==> src/rtl/riscv_fetch_pkg.sv <==
// Shared types and constants for the instruction-fetch stage.
// Pure declarations: no logic, no latency, no flow control.
package riscv_fetch_pkg;

  typedef enum logic [1:0] {
    BOOT = 2'd0,
    RUN  = 2'd1,
    HALT = 2'd2
  } fetch_state_t;

  localparam logic [31:0] INSTR_NOP     = 32'h0000_0013;
  localparam logic [31:0] DEF_TEXT_BASE = 32'h0040_0000;
  localparam logic [31:0] DEF_RESET_PC  = 32'h0040_0000;

endpackage

==> src/rtl/instr_fetch_unit_if.sv <==
// Fetch-stage bundle: ROM port, execute redirect, decode handshake and fault report.
// master = fetch unit side; slave = ROM/execute/decode side.
interface instr_fetch_unit_if #(
  parameter int DATA_WIDTH = 32,
  parameter int ADDR_WIDTH = 10
);

  logic [ADDR_WIDTH-1:0] rom_addr_o;
  logic [DATA_WIDTH-1:0] rom_rd_i;
  logic                  redirect_i;
  logic [31:0]           redirect_pc_i;
  logic                  valid_o;
  logic                  ready_i;
  logic [DATA_WIDTH-1:0] instr_o;
  logic [31:0]           pc_o;
  logic                  fault_o;
  logic [31:0]           fault_pc_o;

  modport master (
    output rom_addr_o, valid_o, instr_o, pc_o, fault_o, fault_pc_o,
    input  rom_rd_i, redirect_i, redirect_pc_i, ready_i
  );

  modport slave (
    input  rom_addr_o, valid_o, instr_o, pc_o, fault_o, fault_pc_o,
    output rom_rd_i, redirect_i, redirect_pc_i, ready_i
  );

endinterface

==> src/rtl/fetch_window_chk.sv <==
// Combinational fetch-address check: word alignment and ROM window membership.
// Zero latency, no flow control; the window bound uses 33 bits so it cannot wrap.
module fetch_window_chk
  import riscv_fetch_pkg::*;
#(
  parameter int          ADDR_WIDTH = 10,
  parameter logic [31:0] TEXT_BASE  = DEF_TEXT_BASE
) (
  input  logic [31:0] i_addr,
  output logic        o_misaligned,
  output logic        o_out_of_window
);

  localparam logic [32:0] WIN_LO = {1'b0, TEXT_BASE};
  localparam logic [32:0] WIN_HI = WIN_LO + (33'd4 << ADDR_WIDTH);

  logic [32:0] w_addr_ext;

  assign w_addr_ext      = {1'b0, i_addr};
  assign o_misaligned    = (i_addr[1:0] != 2'b00);
  assign o_out_of_window = (w_addr_ext < WIN_LO) || (w_addr_ext >= WIN_HI);

endmodule

==> src/rtl/instr_fetch_unit.sv <==
// Fetch stage: owns the PC, reads the ROM combinationally and registers IF/ID (1-cycle PC->valid).
// Holds instr/pc while decode stalls; redirect flushes with a 1-cycle bubble; faults halt until reset.
module instr_fetch_unit
  import riscv_fetch_pkg::*;
#(
  parameter int          DATA_WIDTH = 32,
  parameter int          ADDR_WIDTH = 10,
  parameter logic [31:0] TEXT_BASE  = DEF_TEXT_BASE,
  parameter logic [31:0] RESET_PC   = DEF_RESET_PC
) (
  input logic               clk,
  input logic               rst,
  instr_fetch_unit_if.master bus
);

  fetch_state_t          r_state;
  fetch_state_t          w_state_nxt;
  logic [31:0]           r_pc;
  logic                  r_valid;
  logic [DATA_WIDTH-1:0] r_instr;
  logic [31:0]           r_pc_out;
  logic                  r_fault;
  logic [31:0]           r_fault_pc;

  logic                  w_redir_misal;
  logic                  w_redir_oow;
  logic                  w_pc_misal;
  logic                  w_pc_oow;
  logic                  w_load;
  logic                  w_do_load;
  logic                  w_do_redirect;
  logic                  w_do_fault;
  logic [31:0]           w_fault_addr;
  logic [31:0]           w_pc_off;
  logic                  w_unused_off;

  fetch_window_chk #(.ADDR_WIDTH(ADDR_WIDTH), .TEXT_BASE(TEXT_BASE)) u_redir_chk (
    .i_addr          (bus.redirect_pc_i),
    .o_misaligned    (w_redir_misal),
    .o_out_of_window (w_redir_oow)
  );

  fetch_window_chk #(.ADDR_WIDTH(ADDR_WIDTH), .TEXT_BASE(TEXT_BASE)) u_pc_chk (
    .i_addr          (r_pc),
    .o_misaligned    (w_pc_misal),
    .o_out_of_window (w_pc_oow)
  );

  assign w_pc_off        = r_pc - TEXT_BASE;
  assign bus.rom_addr_o  = w_pc_off[ADDR_WIDTH+1:2];
  assign w_unused_off    = ^{w_pc_off[31:ADDR_WIDTH+2], w_pc_off[1:0]};
  assign w_load          = !r_valid || bus.ready_i;

  always_ff @(posedge clk or posedge rst) begin
    if (rst) r_state <= BOOT;
    else     r_state <= w_state_nxt;
  end

  always_comb begin
    w_state_nxt = r_state;
    case (r_state)
      BOOT:    w_state_nxt = RUN;
      RUN:     w_state_nxt = w_do_fault ? HALT : RUN;
      HALT:    w_state_nxt = HALT;
      default: w_state_nxt = BOOT;
    endcase
  end

  // Redirect outranks both load and stall; a bad redirect is itself the fault.
  always_comb begin
    w_do_load     = 1'b0;
    w_do_redirect = 1'b0;
    w_do_fault    = 1'b0;
    w_fault_addr  = 32'h0;
    if (r_state == RUN) begin
      if (bus.redirect_i) begin
        if (w_redir_misal || w_redir_oow) begin
          w_do_fault   = 1'b1;
          w_fault_addr = bus.redirect_pc_i;
        end else begin
          w_do_redirect = 1'b1;
        end
      end else if (w_load) begin
        if (w_pc_misal || w_pc_oow) begin
          w_do_fault   = 1'b1;
          w_fault_addr = r_pc;
        end else begin
          w_do_load = 1'b1;
        end
      end
    end
  end

  always_ff @(posedge clk or posedge rst) begin
    if (rst) begin
      r_pc       <= RESET_PC;
      r_valid    <= 1'b0;
      r_instr    <= '0;
      r_pc_out   <= 32'h0;
      r_fault    <= 1'b0;
      r_fault_pc <= 32'h0;
    end else if (w_do_fault) begin
      r_fault    <= 1'b1;
      r_fault_pc <= w_fault_addr;
      r_valid    <= 1'b0;
    end else if (w_do_redirect) begin
      r_valid <= 1'b0;
      r_pc    <= bus.redirect_pc_i;
    end else if (w_do_load) begin
      r_instr  <= bus.rom_rd_i;
      r_pc_out <= r_pc;
      r_valid  <= 1'b1;
      r_pc     <= r_pc + 32'd4;
    end
  end

  assign bus.valid_o    = r_valid;
  assign bus.instr_o    = r_instr;
  assign bus.pc_o       = r_pc_out;
  assign bus.fault_o    = r_fault;
  assign bus.fault_pc_o = r_fault_pc;

endmodule

==> src/flat_wrapper.sv <==
// flat-port wrapper written by rule: the top's interface ports become plain ports
module instr_fetch_unit_flat import riscv_fetch_pkg::*;
#(
  parameter int          DATA_WIDTH = 32,
  parameter int          ADDR_WIDTH = 10,
  parameter logic [31:0] TEXT_BASE  = DEF_TEXT_BASE,
  parameter logic [31:0] RESET_PC   = DEF_RESET_PC
)
  (clk, rst, bus_rom_addr_o, bus_valid_o, bus_instr_o, bus_pc_o, bus_fault_o, bus_fault_pc_o, bus_rom_rd_i, bus_redirect_i, bus_redirect_pc_i, bus_ready_i);
  instr_fetch_unit_if #(.DATA_WIDTH(DATA_WIDTH), .ADDR_WIDTH(ADDR_WIDTH)) bus_i ();
  input logic clk;
  input logic rst;
  output wire logic [$bits(bus_i.rom_addr_o)-1:0] bus_rom_addr_o;
  output wire logic [$bits(bus_i.valid_o)-1:0] bus_valid_o;
  output wire logic [$bits(bus_i.instr_o)-1:0] bus_instr_o;
  output wire logic [$bits(bus_i.pc_o)-1:0] bus_pc_o;
  output wire logic [$bits(bus_i.fault_o)-1:0] bus_fault_o;
  output wire logic [$bits(bus_i.fault_pc_o)-1:0] bus_fault_pc_o;
  input wire logic [$bits(bus_i.rom_rd_i)-1:0] bus_rom_rd_i;
  input wire logic [$bits(bus_i.redirect_i)-1:0] bus_redirect_i;
  input wire logic [$bits(bus_i.redirect_pc_i)-1:0] bus_redirect_pc_i;
  input wire logic [$bits(bus_i.ready_i)-1:0] bus_ready_i;
  assign bus_rom_addr_o = bus_i.rom_addr_o;
  assign bus_valid_o = bus_i.valid_o;
  assign bus_instr_o = bus_i.instr_o;
  assign bus_pc_o = bus_i.pc_o;
  assign bus_fault_o = bus_i.fault_o;
  assign bus_fault_pc_o = bus_i.fault_pc_o;
  assign bus_i.rom_rd_i = bus_rom_rd_i;
  assign bus_i.redirect_i = bus_redirect_i;
  assign bus_i.redirect_pc_i = bus_redirect_pc_i;
  assign bus_i.ready_i = bus_ready_i;
  instr_fetch_unit #(.DATA_WIDTH(DATA_WIDTH), .ADDR_WIDTH(ADDR_WIDTH), .TEXT_BASE(TEXT_BASE), .RESET_PC(RESET_PC)) u_core (.clk(clk), .rst(rst), .bus(bus_i));
endmodule
==> config.mk <==
export PLATFORM = ihp-sg13g2
export DESIGN_NAME = instr_fetch_unit_flat
export DESIGN_NICKNAME = d
export VERILOG_FILES = /design/src/rtl/riscv_fetch_pkg.sv /design/src/rtl/instr_fetch_unit_if.sv /design/src/rtl/fetch_window_chk.sv /design/src/rtl/instr_fetch_unit.sv /design/src/flat_wrapper.sv
export SDC_FILE = /design/constraint.sdc
export NUM_CORES = 1
export LEC_CHECK = 0
export BUFFER_PORTS_ARGS = -buffer_cell sg13g2_buf_1
export CORE_ASPECT_RATIO = 1.25
export CORE_MARGIN = 24
export CORE_UTILIZATION = 42
export CTS_CLUSTER_SIZE = 5
export DETAILED_ROUTE_END_ITERATION = 8
export HOLD_SLACK_MARGIN = 0.02
export PLACE_DENSITY = 0.67
export SYNTH_ARGS = -nofsm -noshare
export SYNTH_HDL_FRONTEND = slang
export SYNTH_HIERARCHICAL = 1
export SYNTH_SLANG_ARGS = --single-unit
==> constraint.sdc <==
create_clock -name clk -period 6.8 [get_ports clk]
set_input_delay 1.36 -clock clk [delete_from_list [all_inputs] [get_ports clk]]
set_output_delay 1.36 -clock clk [all_outputs]
set_load 0.01 [all_outputs]
==> flow_summary_export.csv, run 1 <==
group,metric,value,unit
clocking,cts_hold_buf,0,
cells_and_area,regArea,6470,um^2
cells_and_area,multi_input_area,4040,um^2
power,total_power,2.13,mW
die,die_area,44600,um^2
die,n_tap_cell,0,
setup_path,critical_path_class,"input pin to flop",
die,core,25800,um^2
routing,metal2Wirelength,14200,um
placed_design,placed_cell_area,12400,um^2
clocking,clockBufferDepth,3,
timing,slew_viol_final,0,
clocking,cts_sinks,132,
setup_path,reg2reg_depth,10,
clocking,ctsResizeCount,0,
timing,fmax,331,MHz
timing,slew_headroom,79.1,%
timing,finClkSkew,0.00615,ns
clocking,cts_tree,"done",
setup_path,rrSetupSlack,4.50,ns
timing,drv_fanout,1,
die,io_pins,176,
routing,firstDrtPassIters,4,
worst_hold_path,holdCritPathClass,"flop to flop",
routing,routed-wl-metal4,1140,um
power,p_per_area,154,nW/um^2
die,die_height,230,um
die,fp.dieW,194,um
timing,period_share,44.5,%
setup_path,arrival,3.26,ns
routing,vias,5258,
cells_and_area,synthToLayoutAreaGrowth,24.4,%
yosys,synth_top_area_share,58.0,%
power,worst_ir_drop_vdd,2.89,mV
clocking,cts_setup_buffers,0,
yosys,synth_area_leaders,"dfrbpq_1 58%, mux2_1 9.4%, o21ai_1 5.4%, nand2_1 4.3%, a22oi_1 4.2%",
yosys,ys_ff_latch,132,
routing,route.metal3.wl,12300,um
cells_and_area,final_area,13900,um^2
power,cellLeakagePower,841,nW
yosys,yosys_warnings,6,
yosys,synth_top_area_cell,"dfrbpq_1",
yosys,synthesis.nets,641,
global_route,overflow,0,
global_route,grt_max_degree,17,
setup_path,cp-startpoint,"bus_redirect_pc_i[27]",
clocking,clk_pin_slew,0.02,ns
setup_path,critical_path.endpoint_type,"flop",
run,maxCapViolCount,0,
yosys,yosysMostFrequentCell,"dfrbpq_1",
routing,via_per_inst,6.49,
setup_path,critPathLaunchType,"input pin",
global_route,track_usage,8.22,%
timing,rsz0062_at_grt,"false",
die,std_cell_rows,47,
cells_and_area,nets,876,
timing,tightest_slew,0.524,ns
placed_design,io_buffers,175,
outcome,failed_checks,"fanout limit",
yosys,synth_area_per_cell,19.5,um^2
yosys,yosysSeqAreaShare,58.0,%
clocking,root_buffer,"buf_8",
clocking,h-tree-depth,5,
global_route,antenna_found_initial,0,
timing,setup_violations,0,
die,start_util,43.2,%
setup_path,reg2reg_from,"u_core/r_pc[27]$_DFFE_PP0P_",
setup_path,critPathRequiredTime,7.03,ns
yosys,synth_cell_type_count,30,
setup_path,crit_path_end,"u_core/bus.fault_pc_o[15]$_DFFE_PP0P_",
clocking,insertion_delay,0.37,ns
timing,finalSetupTns,0,ns
setup_path,r2r-end,"u_core/bus.instr_o[30]$_DFFE_PP0P_",
routing,drc,0,
cells_and_area,drive_gt1_share,6.91,%
timing,layout_min_cycle_time,3.02,ns
global_route,grt_pass1_vias,5316,
placed_design,hpwlAfterDp,21500,um
outcome,outcome,"complete, but fails checks",
routing,avgRoutedWirePerCell,34.2,um
global_route,grt_pass1_wl,40300,um
yosys,syn_area,11200,um^2
routing,routed_wl,27700,um
placed_design,gp_congestion,0.559,
routing,dr.first_iter.drc_count,311,
cells_and_area,num_antenna_cells,0,
clocking,cts_buffers,49,
setup_path,critical_path.max_fanout,8,
timing,finalHoldViolations,0,
yosys,synth_common_cells,"132 x dfrbpq_1, 66 x nand2_1, 66 x o21ai_1",
cells_and_area,fill_cells,1404,
yosys,synth_flop_cell,"dfrbpq_1",
routing,detail-route-antenna-nets,0,
yosys,synthCells,573,
[where the power goes]
group	switching [mW]	internal [mW]	total (mW)
logic	0.0445	0.0268	0.0714
registers	0.00950	1.07	1.08
clock network	0.281	0.698	0.980
total	0.335	1.79	2.13
[critical path, cell delays in order]
cell,delay (ns)
buf_1,0.10
or4_1,0.24
nor4_2,0.14
nand4_1,0.18
nor2_1,0.11
nor2_1,0.14
o21ai_1,0.34
buf_1,0.27
buf_1,0.22
nand2_1,0.10
o21ai_1,0.05
[cell families after synthesis]
logic type                Yosys count  synth area share, %
and+or+nand+nor                   185                 15.4
DFF                               132                 58.0
AOI/OAI and AO/OA                 114                 10.1
buffers and inverters              74                 5.78
muxes                              58                 9.44
xor gates and xnor gates           10                 1.30
[registers in the layout (all words and copies together) (netlist names)]
name and flops:
u_core/bus.fault_pc_o 32, u_core/r_state 2, u_core/r_pc 32, u_core/bus.fault_o 1, u_core/bus.instr_o 32, u_core/bus.pc_o 32
u_core/bus.valid_o 1
[per-stage QoR]
| step | instances | hold slack [ns] | setup WS, ns | utilization (%) |
|---|---|---|---|---|
| global placement | 757 | 0.272 | 3.50 | 47.8 |
| finish | 810 | 0.282 | 3.78 | 53.7 |
| detailed placement | 757 | 0.274 | 3.41 | 47.8 |
| CTS | 810 | 0.280 | 3.79 | 53.7 |
| floorplan | 573 | 0.282 | 2.98 | - |
| global route | 810 | 0.299 | 3.65 | 53.7 |
[worst min path at each step]
| stage | from | end | slack [ns] | cells after the start |
|---|---|---|---|---|
| after detailed placement | u_core/bus.fault_pc_o[4]$_DFFE_PP0P_ | u_core/bus.fault_pc_o[4]$_DFFE_PP0P_ | 0.27 | 2 |
| after CTS | u_core/bus.fault_pc_o[4]$_DFFE_PP0P_ | u_core/bus.fault_pc_o[4]$_DFFE_PP0P_ | 0.28 | 2 |
| after floorplan | u_core/r_state[0]$_DFF_PP0_ | u_core/r_state[1]$_DFF_PP0_ | 0.28 | 1 |
| final | u_core/bus.fault_pc_o[6]$_DFFE_PP0P_ | u_core/bus.fault_pc_o[6]$_DFFE_PP0P_ | 0.28 | 2 |
| after global routing | u_core/bus.fault_pc_o[22]$_DFFE_PP0P_ | u_core/bus.fault_pc_o[22]$_DFFE_PP0P_ | 0.30 | 2 |
| after global placement | u_core/bus.fault_pc_o[27]$_DFFE_PP0P_ | u_core/bus.fault_pc_o[27]$_DFFE_PP0P_ | 0.27 | 2 |
[placed cells by master, fill, tap and decap left out]
cell      Yosys  final
a22oi_1      43     43
and3_1        3      3
or2_1         3      3
and2_1        8      8
a21oi_1       1      1
nor4_2        4      4
nor3_1        3      3
nand3_1      31     31
inv_1        16     20
a21o_1        4      4
nor2_2        1      1
or4_1         4      4
nor2b_1       3      3
buf_1        37    242
xor2_1        8      8
or3_1         3      3
nand4_1      19     19
nand2_1      66     66
nor4_1        7      7
buf_16        0     16
o21ai_1      66     66
nor3_2        2      2
nand3b_1      5      5
dfrbpq_1    132    132
nor2_1       10     10
mux2_1       58     58
xnor2_1       2      2
buf_8         6     33
nand2b_1     13     13
[routing by layer]
metal | share of wire (%) | global-route usage (%) | vias to the layer above
Metal1 | - | - | 2613
Metal2 | 51 | 21.2 | 2464
Metal3 | 45 | 12.5 | 179
Metal4 | 4.1 | 0.101 | 2
Metal5 | 0.051 | 0 | -
[final cells by class]
cell class,count,area share (%)
multi-input cells,367,29.1
clock buffers,49,10.8
flip-flops and latches,132,46.6
inverters,16,0.628
repair buffers,242,12.7
clock inverters,4,0.157
Power figures use the tool's default switching activity.
==> run 2: changes to the inputs <==
- PLACE_DENSITY: 0.67 -> 0.69
- clock period: 6.8 -> 2.57 ns (I/O delays scaled with it)
==> run 2 against run 1 <==
The flow still finishes with violations (fanout limit). First-iteration DRC count fell by 5.5%. Clock skew grew 0.0054 ns. Core utilization up 0.27 points. Critical path depth shrank 1. Wire length fell by 0.84%. Via count up 0.67%. Die area is the same. Sequential cell count unchanged.
==> flow_summary_export.csv, run 2 (synthesis results as in run 1) <==
group,metric,value,unit
outcome,outcome,"complete, but fails checks",
outcome,failed_checks,"fanout limit",
clocking,clockBufferDepth,3,
setup_path,critPathLaunchType,"flop",
routing,routed_wl,27400,um
clocking,cts_setup_buffers,0,
power,worst_ir_drop_vdd,15.4,mV
setup_path,arrival,2.46,ns
cells_and_area,synthToLayoutAreaGrowth,25.1,%
timing,drv_fanout,1,
setup_path,slowest_stage,"nor4_2",
routing,detail-route-antenna-nets,0,
routing,firstDrtPassIters,4,
global_route,grt_pass1_vias,5456,
cells_and_area,nets,884,
setup_path,rrSetupSlack,0.36,ns
timing,finalHoldViolations,0,
clocking,ctsResizeCount,0,
worst_hold_path,hold_path_startpoint,"u_core/bus.fault_pc_o[29]$_DFFE_PP0P_",
power,cellLeakagePower,833,nW
worst_hold_path,holdCritPathClass,"flop to flop",
timing,slew_headroom,81.1,%
die,die_height,230,um
global_route,grt_pass1_wl,40700,um
die,core,25800,um^2
clocking,h-tree-depth,5,
worst_hold_path,min_to,"u_core/bus.fault_pc_o[29]$_DFFE_PP0P_",
cells_and_area,final_common_cell,"buf_1",
routing,avgRoutedWirePerCell,33.6,um
setup_path,critPathMaxStageDelay,0.29,ns
timing,hold_slack,0.277,ns
clocking,clk_pin_slew,0.02,ns
clocking,cts_buffers,49,
timing,finClkSkew,0.0115,ns
timing,setup_violations,0,
cells_and_area,final_cell_mix,"245 x buf_1, 132 x dfrbpq_1, 66 x nand2_1, 66 x o21ai_1, 58 x mux2_1",
clocking,insertion_delay,0.37,ns
cells_and_area,num_antenna_cells,0,
global_route,overflow,0,
routing,dr.first_iter.drc_count,294,
power,p_per_area,404,nW/um^2
timing,slew_viol_final,0,
clocking,cts_hold_buf,0,
routing,via_per_inst,6.47,
die,fp.dieW,194,um
clocking,cts_sinks,132,
clocking,root_buffer,"buf_8",
routing,drc,0,
die,die_area,44600,um^2
timing,fmax,453,MHz
setup_path,critPathRequiredTime,2.82,ns
placed_design,gp_congestion,0.545,
setup_path,critical_path.endpoint_type,"flop",
die,std_cell_rows,47,
setup_path,path_cells,"or4_1 > nor4_2 > nand4_1 > or2_1 > nor4_2 > buf_1 > buf_1 > nand3_1 > o21ai_1 > nand2b_1",
setup_path,r2r-end,"u_core/r_pc[19]$_DFFE_PP0P_",
setup_path,reg2reg_from,"u_core/r_pc[27]$_DFFE_PP0P_",
die,io_pins,176,
cells_and_area,drive_gt1_share,7.58,%
cells_and_area,fill_cells,1432,
timing,period_share,85.8,%
placed_design,hpwlAfterDp,21700,um
worst_hold_path,min_path_cells,2,
global_route,track_usage,8.26,%
setup_path,critical_path.max_fanout,8,
global_route,grt_max_degree,17,
die,start_util,43.2,%
setup_path,reg2reg_depth,10,
setup_path,critical_path_class,"flop to flop",
timing,finalSetupTns,0,ns
die,n_tap_cell,0,
timing,rsz0062_at_grt,"false",
placed_design,io_buffers,175,
timing,layout_min_cycle_time,2.21,ns
run,maxCapViolCount,0,
timing,tightest_slew,0.473,ns
routing,vias,5293,
global_route,antenna_found_initial,0,
clocking,cts_tree,"done",
run 2: cell types whose count changed in the layout (fill, tap and decap cells not counted), sizes merged:
cell  before  now
buf      291  299
run 2: how the worst max path moves through the flow:
stage / startpoint / to / slack [ns] / cells after the start
after floorplan: rst / u_core/bus.fault_o$_DFFE_PP0P_ / 0.69 / 1
after global placement: bus_redirect_pc_i[27] / u_core/r_pc[14]$_DFFE_PP0P_ / 0.42 / 11
after detailed placement: bus_redirect_pc_i[27] / u_core/r_pc[17]$_DFFE_PP0P_ / 0.30 / 10
after CTS: u_core/r_pc[27]$_DFFE_PP0P_ / u_core/r_pc[19]$_DFFE_PP0P_ / 0.39 / 10
after global routing: u_core/r_pc[27]$_DFFE_PP0P_ / u_core/r_pc[19]$_DFFE_PP0P_ / 0.21 / 10
final: u_core/r_pc[27]$_DFFE_PP0P_ / u_core/r_pc[19]$_DFFE_PP0P_ / 0.36 / 10
run 2: power breakdown:
part / internal, mW / switching, mW
clock: 1.85 / 0.747
sequential: 2.83 / 0.0244
combinational: 0.0723 / 0.119
total: 4.75 / 0.891
run 2: per-stage QoR:
| stage | util (%) | area [um^2] | instances | worst slack [ns] | power [mW] |
|---|---|---|---|---|---|
| 3_3_place_gp | 48.1 | 12400 | 765 | 0.417 | 3.06 |
| 6_report | 54.0 | 13900 | 818 | 0.365 | 5.64 |
| 3_5_place_dp | 48.1 | 12400 | 765 | 0.299 | 3.07 |
| 2_1_floorplan | - | 11200 | 573 | 0.694 | 2.96 |
| 4_1_cts | 54.0 | 13900 | 818 | 0.390 | 5.66 |
| 5_1_grt | 54.0 | 13900 | 818 | 0.211 | 5.79 |
run 2: final cells by class:
type                    count  area (um^2)  share of cell area [%]
clock buffers              49         1500                    10.8
multi-input cells         367         4040                    29.0
flip-flops and latches    132         6470                    46.4
clock inverters             4         21.8                   0.156
repair buffers            250         1820                    13.1
inverters                  16         88.9                   0.638
run 2: worst max-delay path: cells and delay by family, from the launching register on:
kind                   cells  cell delay, ns
and+or+nand+nor            7            1.29
buffers and inverters      2            0.43
DFF                        1            0.25
AOI/OAI and AO/OA          1            0.12
run 2: routing by layer:
layer,track usage [%],routed length (um),vias to the layer above
Metal2,21.7,14300,2519
Metal5,0,0,-
Metal4,0.0302,1190,0
Metal1,-,-,2621
Metal3,12.3,12000,153
